The PDK used here is ASAP7 with modified .lib files: the timing, capacitance and power values were changed, while the .lef, .gds and wire RC files are unchanged. All results below are for the modified .lib, and differ from what the original PDK gives.

### src/rtl/srff_ctrl_pkg.sv
// Shared opcode and FSM state encodings for the SR flip-flop bank controller.
package srff_ctrl_pkg;

    // Opcodes 6 and 7 are deliberately left unnamed; they decode as illegal.
    typedef enum logic [2:0] {
        OP_NOP    = 3'd0,
        OP_SET    = 3'd1,
        OP_CLR    = 3'd2,
        OP_TOGGLE = 3'd3,
        OP_LOAD   = 3'd4,
        OP_BURST  = 3'd5
    } op_e;

    typedef enum logic [1:0] {
        IDLE  = 2'd0,
        APPLY = 2'd1,
        BURST = 2'd2
    } state_e;

    localparam logic [2:0] OP_FIRST_ILLEGAL = 3'd6;

endpackage

### src/rtl/srff_bank_ctrl_sr_cell.sv
// Single SR flip-flop: hold on 00, set on 10, clear on 01; 11 must never be driven.
module sr_cell (
    input  logic clk,
    input  logic rst,
    input  logic s,
    input  logic r,
    output logic q
);

    // Storage element with synchronous reset; flags any forbidden 11 drive.
    always_ff @(posedge clk) begin
        if (rst) begin
            q <= 1'b0;
        end else begin
            assert (!(s && r));
            if (s)
                q <= 1'b1;
            else if (r)
                q <= 1'b0;
        end
    end

endmodule

### src/rtl/srff_bank_ctrl.sv
// Command-driven sequencer for a bank of SR flip-flops: set/clear/load/toggle/burst.
module srff_bank_ctrl
    import srff_ctrl_pkg::*;
#(
    parameter int WIDTH = 4,
    parameter int CNT_W = 4
) (
    input  logic             clk,
    input  logic             rst,
    input  logic             cmd_valid,
    output logic             cmd_ready,
    input  logic [2:0]       cmd_op,
    input  logic [WIDTH-1:0] cmd_mask,
    input  logic [WIDTH-1:0] cmd_data,
    input  logic [CNT_W-1:0] cmd_count,
    output logic [WIDTH-1:0] s_out,
    output logic [WIDTH-1:0] r_out,
    output logic [WIDTH-1:0] q,
    output logic             busy,
    output logic             done,
    output logic             err_illegal
);

    state_e           state_q, state_d;
    logic [2:0]       op_q;
    logic [WIDTH-1:0] mask_q;
    logic [WIDTH-1:0] data_q;
    logic [CNT_W-1:0] cnt_q;
    logic             accept;
    logic             done_set;
    logic             err_set;

    // Next-state and handshake decode; a zero-count burst degenerates to a one-cycle APPLY.
    always_comb begin
        state_d   = state_q;
        cmd_ready = 1'b0;
        busy      = 1'b0;
        accept    = 1'b0;
        done_set  = 1'b0;
        err_set   = 1'b0;
        case (state_q)
            IDLE: begin
                cmd_ready = 1'b1;
                if (cmd_valid) begin
                    accept = 1'b1;
                    if (cmd_op == OP_BURST && cmd_count != '0)
                        state_d = BURST;
                    else
                        state_d = APPLY;
                end
            end
            APPLY: begin
                busy     = 1'b1;
                state_d  = IDLE;
                done_set = 1'b1;
                err_set  = (op_q >= OP_FIRST_ILLEGAL);
            end
            BURST: begin
                busy = 1'b1;
                if (cnt_q == CNT_W'(1)) begin
                    state_d  = IDLE;
                    done_set = 1'b1;
                end
            end
            default: state_d = IDLE;
        endcase
    end

    // Control state: FSM, burst down-counter, done pulse and sticky illegal flag.
    always_ff @(posedge clk) begin
        if (rst) begin
            state_q     <= IDLE;
            cnt_q       <= '0;
            done        <= 1'b0;
            err_illegal <= 1'b0;
        end else begin
            state_q     <= state_d;
            done        <= done_set;
            err_illegal <= err_illegal | err_set;
            if (accept)
                cnt_q <= cmd_count;
            else if (state_q == BURST && cnt_q != '0)
                cnt_q <= cnt_q - CNT_W'(1);
        end
    end

    // Command fields captured on acceptance; only consulted while busy, so no reset needed.
    always_ff @(posedge clk) begin
        if (accept) begin
            op_q   <= cmd_op;
            mask_q <= cmd_mask;
            data_q <= cmd_data;
        end
    end

    // s/r drive; every branch makes s and r disjoint per bit, so 11 never reaches a cell.
    always_comb begin
        s_out = '0;
        r_out = '0;
        if (state_q == APPLY) begin
            case (op_q)
                OP_SET: begin
                    s_out = mask_q;
                end
                OP_CLR: begin
                    r_out = mask_q;
                end
                OP_LOAD: begin
                    s_out = mask_q & data_q;
                    r_out = mask_q & ~data_q;
                end
                OP_TOGGLE: begin
                    s_out = mask_q & ~q;
                    r_out = mask_q & q;
                end
                default: begin
                    s_out = '0;
                    r_out = '0;
                end
            endcase
        end else if (state_q == BURST) begin
            s_out = mask_q & ~q;
            r_out = mask_q & q;
        end
    end

    genvar gi;
    generate
        for (gi = 0; gi < WIDTH; gi++) begin : g_cell
            sr_cell u_cell (
                .clk (clk),
                .rst (rst),
                .s   (s_out[gi]),
                .r   (r_out[gi]),
                .q   (q[gi])
            );
        end
    endgenerate

endmodule

### config.mk
export PLATFORM = asap7
export DESIGN_NAME = srff_bank_ctrl
export DESIGN_NICKNAME = d
export VERILOG_FILES = /design/src/rtl/srff_ctrl_pkg.sv /design/src/rtl/srff_bank_ctrl_sr_cell.sv /design/src/rtl/srff_bank_ctrl.sv
export SDC_FILE = /design/constraint.sdc
export NUM_CORES = 1
export LEC_CHECK = 0
export BC_NLDM_LIB_FILES = /design/modified/asap7sc7p5t_AO_RVT_FF_nldm_211120.lib /design/modified/asap7sc7p5t_INVBUF_RVT_FF_nldm_220122.lib /design/modified/asap7sc7p5t_OA_RVT_FF_nldm_211120.lib /design/modified/asap7sc7p5t_SIMPLE_RVT_FF_nldm_211120.lib /design/modified/asap7sc7p5t_SEQ_RVT_FF_nldm_220123.lib
export BUFFER_PORTS_ARGS = -buffer_cell BUFx4_ASAP7_75t_R
export CAP_MARGIN = 20
export CELL_PAD_IN_SITES_DETAIL_PLACEMENT = 0
export CELL_PAD_IN_SITES_GLOBAL_PLACEMENT = 1
export CORE_MARGIN = 1
export CORE_UTILIZATION = 38
export CORNER = BC
export DETAILED_ROUTE_END_ITERATION = 10
export PLACE_DENSITY = 0.77
export SLEW_MARGIN = 30
export SYNTH_ARGS = -nofsm -noshare
export SYNTH_HDL_FRONTEND = slang
export SYNTH_SLANG_ARGS = --single-unit
### constraint.sdc
# times in ps, capacitances in fF
create_clock -name clk -period 190 [get_ports clk]
set_clock_uncertainty 5 [all_clocks]
set_input_delay 0 -clock clk [delete_from_list [all_inputs] [get_ports clk]]
set_output_delay 0 -clock clk [all_outputs]
set_load 10 [all_outputs]
### asap7_excerpts/config.mk
# Excerpt of asap7/config.mk
# A value set with ?= is a default, which the design's own settings replace.
export DONT_USE_CELLS          = *x1p*_ASAP7* *xp*_ASAP7*
export DONT_USE_CELLS          += SDF* ICG*
export IO_PLACER_H             ?= M4
export IO_PLACER_V             ?= M5
export PLACE_DENSITY ?= 0.60
export MIN_ROUTING_LAYER       ?= M2
export MIN_CLK_ROUTING_LAYER   ?= M4
export MAX_ROUTING_LAYER       ?= M7
### asap7_excerpts/tech.lef
# Excerpt of asap7/lef/asap7_tech_1x_201209.lef
LAYER M1
  TYPE ROUTING ;
  DIRECTION VERTICAL ;
  PITCH 0.036 ;
  WIDTH 0.018 ;
END M1
LAYER M2
  TYPE ROUTING ;
  DIRECTION HORIZONTAL ;
  WIDTH 0.018 ;
  PITCH 0.045 0.036 ;
END M2
LAYER M3
  TYPE ROUTING ;
  DIRECTION VERTICAL ;
  PITCH 0.036 ;
  WIDTH 0.018 ;
END M3
LAYER M4
  TYPE ROUTING ;
  DIRECTION HORIZONTAL ;
  PITCH 0.048 ;
  WIDTH 0.024 ;
END M4
LAYER M5
  TYPE ROUTING ;
  DIRECTION VERTICAL ;
  PITCH 0.048 ;
  WIDTH 0.024 ;
END M5
LAYER M6
  TYPE ROUTING ;
  DIRECTION HORIZONTAL ;
  PITCH 0.064 ;
  WIDTH 0.032 ;
END M6
LAYER M7
  TYPE ROUTING ;
  DIRECTION VERTICAL ;
  PITCH 0.064 ;
  WIDTH 0.032 ;
  TYPE ROUTING ;
  DIRECTION VERTICAL ;
END M7
# Excerpt of asap7/lef/asap7sc7p5t_28_R_1x_220121a.lef
SITE asap7sc7p5t
  CLASS CORE ;
  SIZE 0.054 BY 0.270 ;
END asap7sc7p5t
### asap7_excerpts/setRC.tcl
# Excerpt of asap7/setRC.tcl
# kohm/um and fF/um, for estimates until the routed wires are extracted.
set_layer_rc -layer M2 -resistance 4.62311E-02 -capacitance 1.84542E-01
set_layer_rc -layer M3 -resistance 3.63251E-02 -capacitance 1.53955E-01
set_layer_rc -layer M4 -resistance 2.03083E-02 -capacitance 1.89434E-01
set_layer_rc -layer M5 -resistance 1.93005E-02 -capacitance 1.71593E-01
set_layer_rc -layer M6 -resistance 1.18619E-02 -capacitance 1.76146E-01
set_layer_rc -layer M7 -resistance 1.25311E-02 -capacitance 1.47030E-01
set_wire_rc -signal -resistance 3.23151E-02 -capacitance 1.73323E-01
set_wire_rc -clock -resistance 5.13971E-02 -capacitance 1.44549E-01
### asap7_excerpts/modified/cells.lib
/* modified .lib: these are not the original PDK's values */
/* An excerpt, not the whole library; the values are the modified ones that the flow read. Cells:
   for some kinds of gate, the type with the most instances after synthesis (run 1). Some cells of
   the worst setup path after synthesis (run 1) are included. Delay tables are given for some arcs
   of that path, cut to the rows and columns near its slews and loads. Where several tables fit an
   arc's edges, the slowest sets its delay; tables that set no delay on this path are left out.
   Further tables are examples, with their first few index points only. Units and nominal
   conditions, the same in each file, are given once. Other cells, attributes and tables are
   omitted. */
/* /design/modified/asap7sc7p5t_AO_RVT_FF_nldm_211120.lib (modified) */
library (asap7sc7p5t_AO_RVT_FF_nldm_211120) {
  delay_model : table_lookup;
  capacitive_load_unit (1,ff);
  leakage_power_unit : "1pW";
  time_unit : "1ps";
  voltage_unit : "1V";
  input_threshold_pct_fall : 50;
  input_threshold_pct_rise : 50;
  nom_voltage : 0.77;
  output_threshold_pct_fall : 50;
  output_threshold_pct_rise : 50;
  slew_lower_threshold_pct_fall : 10;
  slew_lower_threshold_pct_rise : 10;
  slew_upper_threshold_pct_fall : 90;
  slew_upper_threshold_pct_rise : 90;
  lu_table_template (delay_template_7x7_x1) {
    variable_1 : input_net_transition;
    variable_2 : total_output_net_capacitance;
  }
  power_lut_template (power_template_7x7_x1) {
    variable_1 : input_transition_time;
    variable_2 : total_output_net_capacitance;
  }
  cell (AO21x1_ASAP7_75t_R) {
    area : 0.08748;
    leakage_power () {
      value : 160.75;
    }
    pin (Y) {
      direction : output;
      function : "(A1 * A2) + (B)";
      internal_power () {
        related_pin : "B";
        when : "(!A1 * !A2)";
        rise_power (power_template_7x7_x1) {
          index_1 ("5, 10, 20");
          index_2 ("0.72, 1.44");
          values ( \
            "0.135774, 0.142161", \
            "0.129254, 0.13451", \
            "0.125437, 0.130202" \
          );
        }
      }
    }
    pin (A1) {
      direction : input;
      capacitance : 0.595208;
    }
    pin (A2) {
      direction : input;
      capacitance : 0.608806;
    }
    pin (B) {
      direction : input;
      capacitance : 0.609084;
    }
  }
  cell (AO221x1_ASAP7_75t_R) {
    area : 0.1458;
    pin (Y) {
      direction : output;
      function : "(A1 * A2) + (B1 * B2) + (C)";
      timing () {
        related_pin : "A1";
        timing_sense : positive_unate;
        timing_type : combinational;
        when : "(A2 * !B1 * !B2 * !C)";
        cell_rise (delay_template_7x7_x1) {
          index_1 ("10, 20, 40");
          index_2 ("1.44, 2.88, 5.76");
          values ( \
            "27.3582, 32.4188, 41.5811", \
            "30.8355, 35.8791, 45.0371", \
            "36.7901, 41.8419, 51.0058" \
          );
        }
      }
    }
    pin (A1) {
      direction : input;
      capacitance : 0.503422;
    }
    pin (A2) {
      direction : input;
      capacitance : 0.470604;
    }
    pin (B1) {
      direction : input;
      capacitance : 0.547618;
    }
    pin (B2) {
      direction : input;
      capacitance : 0.516083;
    }
    pin (C) {
      direction : input;
      capacitance : 0.513036;
    }
  }
}
/* /design/modified/asap7sc7p5t_INVBUF_RVT_FF_nldm_220122.lib (modified) */
library (asap7sc7p5t_INVBUF_RVT_FF_nldm_211120) {
  lu_table_template (delay_template_7x7_x1) {
    variable_1 : input_net_transition;
    variable_2 : total_output_net_capacitance;
  }
  cell (BUFx2_ASAP7_75t_R) {
    area : 0.0729;
    leakage_power () {
      value : 98.2858;
    }
    pin (Y) {
      direction : output;
      function : "A";
      timing () {
        related_pin : "A";
        timing_sense : positive_unate;
        timing_type : combinational;
        cell_fall (delay_template_7x7_x1) {
          index_1 ("5, 10");
          index_2 ("5.76, 11.52");
          values ( \
            "25.8299, 35.0628", \
            "27.9716, 37.2017" \
          );
        }
      }
    }
    pin (A) {
      direction : input;
      capacitance : 0.513567;
    }
  }
  cell (INVx1_ASAP7_75t_R) {
    area : 0.04374;
    leakage_power () {
      value : 35.2255;
    }
    pin (Y) {
      direction : output;
      function : "!A";
    }
    pin (A) {
      direction : input;
      capacitance : 0.663205;
    }
  }
  cell (INVx3_ASAP7_75t_R) {
    area : 0.0729;
    pin (Y) {
      direction : output;
      function : "!A";
      timing () {
        related_pin : "A";
        timing_sense : negative_unate;
        timing_type : combinational;
        cell_fall (delay_template_7x7_x1) {
          index_1 ("20, 40, 80");
          index_2 ("1.44, 2.88, 5.76");
          values ( \
            "8.60334, 11.6966, 16.4285", \
            "10.6747, 14.7348, 21.1052", \
            "13.0097, 18.4261, 26.9561" \
          );
        }
      }
    }
    pin (A) {
      direction : input;
      capacitance : 1.90067;
    }
  }
}
/* /design/modified/asap7sc7p5t_OA_RVT_FF_nldm_211120.lib (modified) */
library (asap7sc7p5t_OA_RVT_FF_nldm_211120) {
  lu_table_template (delay_template_7x7_x1) {
    variable_1 : input_net_transition;
    variable_2 : total_output_net_capacitance;
  }
  cell (OA211x2_ASAP7_75t_R) {
    area : 0.11664;
    leakage_power () {
      value : 114.265;
    }
    pin (Y) {
      direction : output;
      function : "(A1 * B * C) + (A2 * B * C)";
      timing () {
        related_pin : "A1";
        timing_sense : positive_unate;
        timing_type : combinational;
        cell_rise (delay_template_7x7_x1) {
          index_1 ("5, 10");
          index_2 ("1.44, 2.88");
          values ( \
            "18.5846, 21.3538", \
            "19.9476, 22.6248" \
          );
        }
      }
    }
    pin (A1) {
      direction : input;
      capacitance : 0.497873;
    }
    pin (A2) {
      direction : input;
      capacitance : 0.524785;
    }
    pin (B) {
      direction : input;
      capacitance : 0.402056;
    }
    pin (C) {
      direction : input;
      capacitance : 0.41148;
    }
  }
}
/* /design/modified/asap7sc7p5t_SIMPLE_RVT_FF_nldm_211120.lib (modified) */
library (asap7sc7p5t_SIMPLE_RVT_FF_nldm_250407) {
  lu_table_template (delay_template_7x7) {
    variable_1 : input_net_transition;
    variable_2 : total_output_net_capacitance;
  }
  power_lut_template (power_template_7x7) {
    variable_1 : input_transition_time;
    variable_2 : total_output_net_capacitance;
  }
  cell (AND2x2_ASAP7_75t_R) {
    area : 0.08748;
    cell_leakage_power : 167.243;
    leakage_power () {
      value : 167.243;
    }
    pin (Y) {
      direction : output;
      function : "(A * B)";
      timing () {
        related_pin : "A";
        timing_sense : positive_unate;
        timing_type : combinational;
        cell_rise (delay_template_7x7) {
          index_1 ("5, 10");
          index_2 ("1.44, 2.88, 5.76");
          values ( \
            "14.0734, 16.4832, 20.6401", \
            "15.0128, 17.4203, 21.5717" \
          );
        }
      }
      internal_power () {
        related_pin : "B";
        rise_power (power_template_7x7) {
          index_1 ("5, 10");
          index_2 ("1.44, 2.88");
          values ( \
            "0.56015, 0.578855", \
            "0.55168, 0.56803" \
          );
        }
      }
    }
    pin (A) {
      direction : input;
      capacitance : 0.542906;
    }
    pin (B) {
      direction : input;
      capacitance : 0.553931;
    }
  }
  cell (NAND2x1_ASAP7_75t_R) {
    area : 0.08748;
    cell_leakage_power : 83.9762;
    leakage_power () {
      value : 83.9762;
    }
    pin (Y) {
      direction : output;
      function : "(!A) + (!B)";
      timing () {
        related_pin : "B";
        timing_sense : negative_unate;
        timing_type : combinational;
        cell_rise (delay_template_7x7) {
          index_1 ("10, 20, 40");
          index_2 ("0.72, 1.44, 2.88");
          values ( \
            "9.59876, 12.1972, 17.0849", \
            "12.3568, 15.7932, 21.2357", \
            "16.3955, 20.8977, 28.0426" \
          );
        }
      }
    }
    pin (A) {
      direction : input;
      capacitance : 1.32715;
    }
    pin (B) {
      direction : input;
      capacitance : 1.32908;
    }
  }
  cell (NOR2x1_ASAP7_75t_R) {
    area : 0.08748;
    cell_leakage_power : 49.5427;
    leakage_power () {
      value : 49.5427;
    }
    pin (Y) {
      direction : output;
      function : "(!A * !B)";
      timing () {
        related_pin : "A";
        timing_sense : negative_unate;
        timing_type : combinational;
        cell_rise (delay_template_7x7) {
          index_1 ("5, 10, 20");
          index_2 ("0.72, 1.44");
          values ( \
            "6.58985, 8.42458", \
            "7.77353, 9.66682", \
            "9.29849, 11.5558" \
          );
        }
      }
    }
    pin (A) {
      direction : input;
      capacitance : 1.18749;
    }
    pin (B) {
      direction : input;
      capacitance : 1.20357;
    }
  }
  cell (OR3x1_ASAP7_75t_R) {
    area : 0.08748;
    cell_leakage_power : 107.026;
    leakage_power () {
      value : 107.026;
    }
    pin (Y) {
      direction : output;
      function : "(A) + (B) + (C)";
      timing () {
        related_pin : "A";
        timing_sense : positive_unate;
        timing_type : combinational;
        cell_rise (delay_template_7x7) {
          index_1 ("5, 10, 20");
          index_2 ("0.72, 1.44");
          values ( \
            "9.88567, 11.9454", \
            "11.2783, 13.3406", \
            "13.1805, 15.2725" \
          );
        }
      }
    }
    pin (A) {
      direction : input;
      capacitance : 0.660232;
    }
    pin (B) {
      direction : input;
      capacitance : 0.619319;
    }
    pin (C) {
      direction : input;
      capacitance : 0.652731;
    }
  }
  cell (XNOR2x1_ASAP7_75t_R) {
    area : 0.17496;
    cell_leakage_power : 247.743;
    leakage_power () {
      value : 247.743;
    }
    pin (Y) {
      direction : output;
      function : "(A * B) + (!A * !B)";
      timing () {
        related_pin : "A";
        timing_sense : non_unate;
        timing_type : combinational;
        cell_rise (delay_template_7x7) {
          index_1 ("5, 10, 20");
          index_2 ("0.72, 1.44, 2.88");
          values ( \
            "10.9718, 13.9035, 19.5372", \
            "13.2927, 16.1691, 21.7982", \
            "16.9572, 20.5232, 26.538" \
          );
        }
      }
    }
    pin (A) {
      direction : input;
      capacitance : 2.03428;
    }
    pin (B) {
      direction : input;
      capacitance : 2.05608;
    }
  }
}
/* /design/modified/asap7sc7p5t_SEQ_RVT_FF_nldm_220123.lib (modified) */
library (asap7sc7p5t_SEQ_RVT_FF_nldm_220123) {
  lu_table_template (delay_template_7x7) {
    variable_1 : input_net_transition;
    variable_2 : total_output_net_capacitance;
  }
  power_lut_template (passive_power_template_7x1) {
    variable_1 : input_transition_time;
  }
  cell (DFFHQNx1_ASAP7_75t_R) {
    area : 0.2916;
    leakage_power () {
      value : 170.289;
    }
    pin (QN) {
      direction : output;
      function : "IQN";
      timing () {
        related_pin : "CLK";
        timing_sense : non_unate;
        timing_type : rising_edge;
        cell_rise (delay_template_7x7) {
          index_1 ("5, 10, 20");
          index_2 ("2.88, 5.76");
          values ( \
            "40.4063, 49.067", \
            "41.8686, 50.5488", \
            "44.3372, 52.9994" \
          );
        }
      }
    }
    pin (CLK) {
      direction : input;
      capacitance : 0.636852;
      internal_power () {
        when : "(!D * !QN)";
        fall_power (passive_power_template_7x1) {
          index_1 ("5, 10, 20");
          values ( \
            "0.729938, 0.724046, 0.718802" \
          );
        }
      }
    }
    pin (D) {
      direction : input;
      capacitance : 0.758047;
    }
    ff (IQN,IQNN) {
      clocked_on : "CLK";
      next_state : "!D";
    }
  }
}
# results with the modified .lib
Cells and area after synthesis (run 1), for the excerpt's cell types
Cells by type: DFFHQNx1 (count 23, total area 6.707 µm²); AND2x2 (count 18, total area 1.575 µm²); AO21x1 (count 17, total area 1.487 µm²); BUFx2 (count 16, total area 1.166 µm²); INVx1 (count 16, total area 0.700 µm²); OR3x1 (count 12, total area 1.050 µm²); OA211x2 (count 9, total area 1.050 µm²); NOR2x1 (count 9, total area 0.787 µm²); NAND2x1 (count 7, total area 0.612 µm²); AO221x1 (count 5, total area 0.729 µm²); INVx3 (count 2, total area 0.146 µm²); XNOR2x1 (count 1, total area 0.175 µm²); types not in the excerpt (13) (count 51, total area 5.293 µm²); total (count 186, total area 21.476 µm²).

Worst setup path after synthesis (run 1), arc by arc
OpenSTA, ideal clock, no wires.

Path kind: register to output. Launch clock arrival: 0.0 ps.

Arcs: DFFHQNx1 (timing arc CLK to QN, edges rise to rise, input slew 0.0 ps, load capacitance 4.89 fF, arc delay 45.0 ps); INVx3 (timing arc A to Y, edges rise to fall, input slew 35.2 ps, load capacitance 1.58 fF, arc delay 10.6 ps); BUFx6f (timing arc A to Y, edges fall to fall, input slew 13.5 ps, load capacitance 5.44 fF, arc delay 21.1 ps); AO32x1 (timing arc A3 to Y, edges fall to fall, input slew 10.9 ps, load capacitance 3.99 fF, arc delay 37.5 ps); NAND2x1 (timing arc B to Y, edges fall to rise, input slew 27.5 ps, load capacitance 0.50 fF, arc delay 12.7 ps); AO221x1 (timing arc A1 to Y, edges rise to rise, input slew 15.5 ps, load capacitance 2.51 fF, arc delay 33.0 ps); INVx2 (timing arc A to Y, edges rise to fall, input slew 22.8 ps, load capacitance 0.51 fF, arc delay 7.6 ps); BUFx2 (timing arc A to Y, edges fall to fall, input slew 8.8 ps, load capacitance 10.00 fF, arc delay 34.3 ps).

Arrival: 201.7 ps. Data required time: 185.0 ps. Path slack: -16.7 ps.

# results with the modified .lib
==> results of run 1 <==
cells in the final DEF, fill, tap and decap left out, types with 4 or more instances in the layout:
cell,count
INVx3,5
AO21x1,17
AND2x2,15
BUFx2,39
AO221x1,5
DFFHQNx1,21
BUFx6f,19
AND3x1,7
OA21x2,7
INVx1,17
OA211x2,9
NOR2x1,9
INVx2,5
AND4x2,4
OR3x1,12
BUFx3,17
BUFx4,23
NAND2x1,7
worst max-delay path by stage:
stage | to | start | depth (start not counted)
2_1_floorplan | s_out[3] | op_q[1] | 7
3_3_place_gp | s_out[1] | op_q[0] | 6
3_5_place_dp | s_out[1] | op_q[0] | 6
4_1_cts | s_out[3] | op_q[0] | 6
5_1_grt | s_out[3] | op_q[0] | 6
6_report | s_out[3] | state_q[1] | 6
cell type report:
cell class	instances	area (µm²)	share of cell area, %
multi-input cells	115	11.9	38.0
flip-flops and latches	23	6.74	21.5
inverters	25	1.28	4.09
well taps	54	1.57	5.03
repair buffers	96	9.49	30.3
clock buffers	3	0.219	0.698
clock inverters	1	0.0729	0.233
repair inverters	1	0.0437	0.140
flip-flops by register name, summed over array words and instances (netlist names):
name and cells:
cnt_q 4, data_q 4, done 1, err_illegal 1
g_cell.u_cell.q 4, mask_q 4, op_q 3, state_q 2
cell families (layout without fill, tap and decap cells):
family	after synthesis	count (layout)	synth area share, %
flops	23	23	31.2
simple gates	66	66	27.6
buf+inv	48	126	15.8
compound gates	48	48	24.6
xor+xnor	1	1	0.815
power by group:
| part | switching (mW) | internal [mW] |
|---|---|---|
| Combinational | 0.0888 | 0.0954 |
| Clock | 0.0694 | 0.0198 |
| Sequential | 0.0170 | 0.206 |
| Total | 0.175 | 0.321 |
worst reg2reg max path: cells and delay by family, from the launching register on:
family                 cells  stage delay (ps)
flip-flops                 1               52
XOR/XNOR                   1               25
AND/OR/NAND/NOR            2               48
buffers and inverters      2               40
AO/OA/AOI/OAI              1               18
per-stage QoR:
stage          setup WS, ps  util, %  instance area, µm²  total power [mW]
2_1_floorplan         -3.15        -                21.9             0.344
3_3_place_gp          -4.19     48.0                26.1             0.375
3_5_place_dp          -6.47     48.0                26.1             0.377
4_1_cts               -51.8     55.7                30.2             0.489
5_1_grt               -58.9     57.7                31.3             0.512
6_report              -52.4     57.7                31.3             0.496
routing by layer:
layer  vias to the layer above  wire (µm)
M4                          26         54
M3                         112        231
M1                         775          -
M5                           0         19
M6                           0          0
M2                         993        175
M7                           -          0
what timing repair did:
item	CTS	global route
setup buffers	6	5
hold buffers	36	0
gates resized for setup	25	18
hold endpoints to repair	21	0
endpoints found under the setup margin	11	13
pin swaps	4	6
gates cloned	1	0
==> results.json, run 1 <==
{
  "status": "finished, violations left",
  "failed_checks": "setup timing",
  "area_growth_pct": 45.9,
  "fin_nets": 283,
  "period_share_pct": 128,
  "dpl.hpwl_um": 351,
  "min_path_cells": 5,
  "grt_pass1_wl_um": 776,
  "final_hold_viol_count": 0,
  "setup_ws_ps": -52.4,
  "synth-seq-cells": 23,
  "reg2reg_depth": 6,
  "chipWidth_um": 9.52,
  "antenna_cells": 0,
  "clockRootBuffer": "BUFx2",
  "drt_pass1_iterations": 4,
  "path_cells": "INVx3, AO32x2, NAND2x1, AO221x1, INVx2, BUFx6f",
  "htreeDepth": 1,
  "drt_iter0_drc": 30,
  "grtUsagem4_pct": 2.02,
  "viasPerCell": 5.99,
  "cts_tree": "built",
  "r2r-start": "state_q[0]",
  "initial_core_util_pct": 39.5,
  "arrival_ps": 237,
  "fmax_mhz": 4130,
  "ir_drop_mv": 4.47,
  "synth_most_common_cell": "DFFHQNx1",
  "cts_made_buffers": 3,
  "route.detailed.drc": 0,
  "top_usage_layer": "M2",
  "placedCellCount": 267,
  "coreArea_um2": 54.3,
  "holdPathEnd": "state_q[0]",
  "synth_area_leaders": "DFFHQNx1 (31%), AND2x2 (7.3%), AO21x1 (6.9%), BUFx2 (5.4%), OA211x2 (4.9%)",
  "drt-total-wl_um": 481,
  "io_pins": 34,
  "rsz0062_at_grt": "yes",
  "ys.flop_type": "DFFHQNx1",
  "gp_congestion": 0.522,
  "holdCritStartpoint": "cmd_op[0]",
  "grt_usage_pct": 6.73,
  "criticalPathCategory": "reg2out",
  "p_per_area_nw_per_um2": 15800,
  "crit_buf_inv": 3,
  "r2r_slack_ps": -8,
  "crit_path_start_kind": "register",
  "numPortBuffers": 33,
  "dieArea_um2": 90.6,
  "tightest_slew_ps": 67.8,
  "ys_types": 25,
  "grt_max_degree": 14,
  "fill_cells": 286,
  "synth_nets": 204,
  "vias": 1906,
  "m3_usage_pct": 13.9,
  "hp-class": "in2reg",
  "synth_cells": 186,
  "stdcell_count": 318,
  "cp.required_ps": 185,
  "avgSynthCellArea_um2": 0.115,
  "setup_viol": 13,
  "slowest_delay_ps": 50,
  "async_reset_ff_share_pct": 0,
  "synth_top_area_share_pct": 31.2,
  "drv_slew": 0,
  "first_global_vias": 1804,
  "synth_common_cells": "DFFHQNx1 (23), AND2x2 (18), AO21x1 (17)",
  "end_kind": "output pin",
  "drv_cap": 0,
  "synth_warnings": 1,
  "reg2reg_to": "cnt_q[2]",
  "synth_area_um2": 21.5,
  "clock-sinks": 23,
  "ant_nets": 0,
  "drt-wirelength-per-cell_um": 1.51,
  "die_h_um": 9.52,
  "fin_hold_ws_ps": 1.78,
  "cts_max_path_buffers": 2,
  "rows": 27,
  "finalCriticalPeriod_ps": 242,
  "setup_tns_ps": -386,
  "grt_overflow_total": 0,
  "leakagePower_nw": 29.9,
  "critical_path.top_delay_family": "compound AO/OA/AOI/OAI gates",
  "synth_top_area_cell": "DFFHQNx1",
  "m2_usage_pct": 14.7,
  "relSlewSlack_pct": 78.8,
  "clkTransAtPathRegs_ps": 48,
  "drive_gt1_share_pct": 59.1,
  "yosysSeqAreaShare_pct": 31.2,
  "worstSkewPairLatency_ps": 51,
  "worstPathMaxFanout": 5,
  "slowest_stage": "DFFHQNx1"
}
(Power assumes the default switching activity.)
==> run 2, diff against run 1 <==
Settings changed: GPL_TIMING_DRIVEN set to 0, MAX_ROUTING_LAYER set to M5.
# results with the modified .lib
==> run 2 against run 1 <==
The flow still finishes with violations (setup timing). Non-clock buffer count is 14 higher. Sequential share of layout area is 1.5 points lower. Setup slack worse by 14 ps.
==> results.json, run 2 (synthesized netlist as in run 1, its figures left out) <==
{
  "status": "finished, violations left",
  "failed_checks": "setup timing",
  "setup_tns_ps": -552,
  "antenna_cells": 0,
  "dpl.hpwl_um": 364,
  "tightest_slew_ps": 66.4,
  "place_area_um2": 26.7,
  "cts_max_path_buffers": 2,
  "drt_iter0_drc": 54,
  "drv_slew": 0,
  "gp_congestion": 0.555,
  "stdcell_count": 332,
  "grt_pass1_wl_um": 876,
  "die_h_um": 9.52,
  "slowest_stage": "DFFHQNx2",
  "rsz0062_at_grt": "yes",
  "clkTransAtPathRegs_ps": 49,
  "p_total_uw": 508,
  "worstPathMaxFanout": 7,
  "coreArea_um2": 54.3,
  "ant_nets": 0,
  "drive_gt1_share_pct": 63.3,
  "numPortBuffers": 32,
  "htreeDepth": 1,
  "cts_made_buffers": 3,
  "relSlewSlack_pct": 79.2,
  "p_per_area_nw_per_um2": 15100,
  "fin_util_pct": 61.9,
  "setup_viol": 14,
  "drv_cap": 0,
  "drt-wirelength-per-cell_um": 1.61,
  "final_hold_viol_count": 0,
  "final_cell_area_um2": 33.6,
  "clock-sinks": 23,
  "area_growth_pct": 56.6,
  "grt_overflow_total": 0,
  "worstSkewPairLatency_ps": 53,
  "route.detailed.drc": 0,
  "end_kind": "output pin",
  "setup_ws_ps": -66.5,
  "ir_drop_mv": 5.01,
  "initial_core_util_pct": 39.5,
  "crit_path_start_kind": "register",
  "period_share_pct": 135,
  "cp.required_ps": 185,
  "placedCellCount": 272,
  "fill_cells": 286,
  "drt_pass1_iterations": 3,
  "first_global_vias": 1979,
  "leakagePower_nw": 33.5,
  "grt_max_degree": 14,
  "chipWidth_um": 9.52,
  "arrival_ps": 251,
  "io_pins": 34,
  "clockRootBuffer": "BUFx2",
  "criticalPathCategory": "reg2out",
  "slowest_delay_ps": 51,
  "finalCriticalPeriod_ps": 256,
  "hp-class": "in2reg",
  "fin_nets": 297,
  "drt-total-wl_um": 535,
  "fin_hold_ws_ps": 3.18,
  "path_cells": "INVx3, BUFx6f, AO32x2, NAND2x1, AO221x1, INVx2, BUFx12f",
  "vias": 1987,
  "final_common_cell": "BUFx2",
  "final_cell_mix": "BUFx2 (46), BUFx4 (22), DFFHQNx1 (21)",
  "cts_tree": "built",
  "dieArea_um2": 90.6,
  "place_ws_ps": -41.5,
  "rows": 27,
  "grt_usage_pct": 9.85,
  "viasPerCell": 5.98,
  "fmax_mhz": 3900
}
==> run 2: path summary, 6_finish.rpt <==
check,endpoint,slack [ps],cells past startpoint,start
worst max-delay path,s_out[3],-66,7,op_q[1]
worst min-delay path,state_q[0],3,5,cmd_op[0]
worst max register to register,cnt_q[2],-17,7,state_q[0]
worst min register to register,err_illegal,46,2,err_illegal
==> run 2: layout make-up <==
| cell class | count | area [µm²] | area share [%] |
|---|---|---|---|
| inverters | 25 | 1.44 | 4.29 |
| clock inverters | 1 | 0.0729 | 0.217 |
| plain buffers | 16 | 1.91 | 5.68 |
| repair inverters | 1 | 0.0875 | 0.260 |
| well taps | 54 | 1.57 | 4.68 |
| flip-flops and latches | 23 | 6.74 | 20.0 |
| clock buffers | 3 | 0.219 | 0.650 |
| multi-input cells | 115 | 11.9 | 35.5 |
| repair buffers | 94 | 9.65 | 28.7 |
==> run 2: critical path: cells and delay by family, from the launching register on <==
kind	cells	cell delay, ps
AO/OA/AOI/OAI	2	71
buffers and inverters	4	64
flip-flops	1	51
AND/OR/NAND/NOR	1	12
==> run 2: report_power, final <==
group	internal, mW	total (mW)	switching, mW	leakage, nW
sequential	0.206	0.221	0.0153	4.23
combinational	0.0991	0.196	0.0967	29.1
clock	0.0199	0.0905	0.0707	0.200
==> run 2: timing repair <==
action	CTS	global route
setup buffers	21	2
setup endpoints to repair	14	31
hold endpoints to repair	21	0
hold buffers	38	0
pin swaps	17	19
cloned	1	1
gates resized for setup	53	18
==> run 2: layer usage <==
layer / track usage [%] / share of wire, % / wire length, µm
M4: 1.88 / 7.7 / 41
M3: 16.8 / 51 / 275
M7: - / 0 / 0
M2: 15.4 / 37 / 198
M6: - / 0 / 0
M5: 2.35 / 3.7 / 20
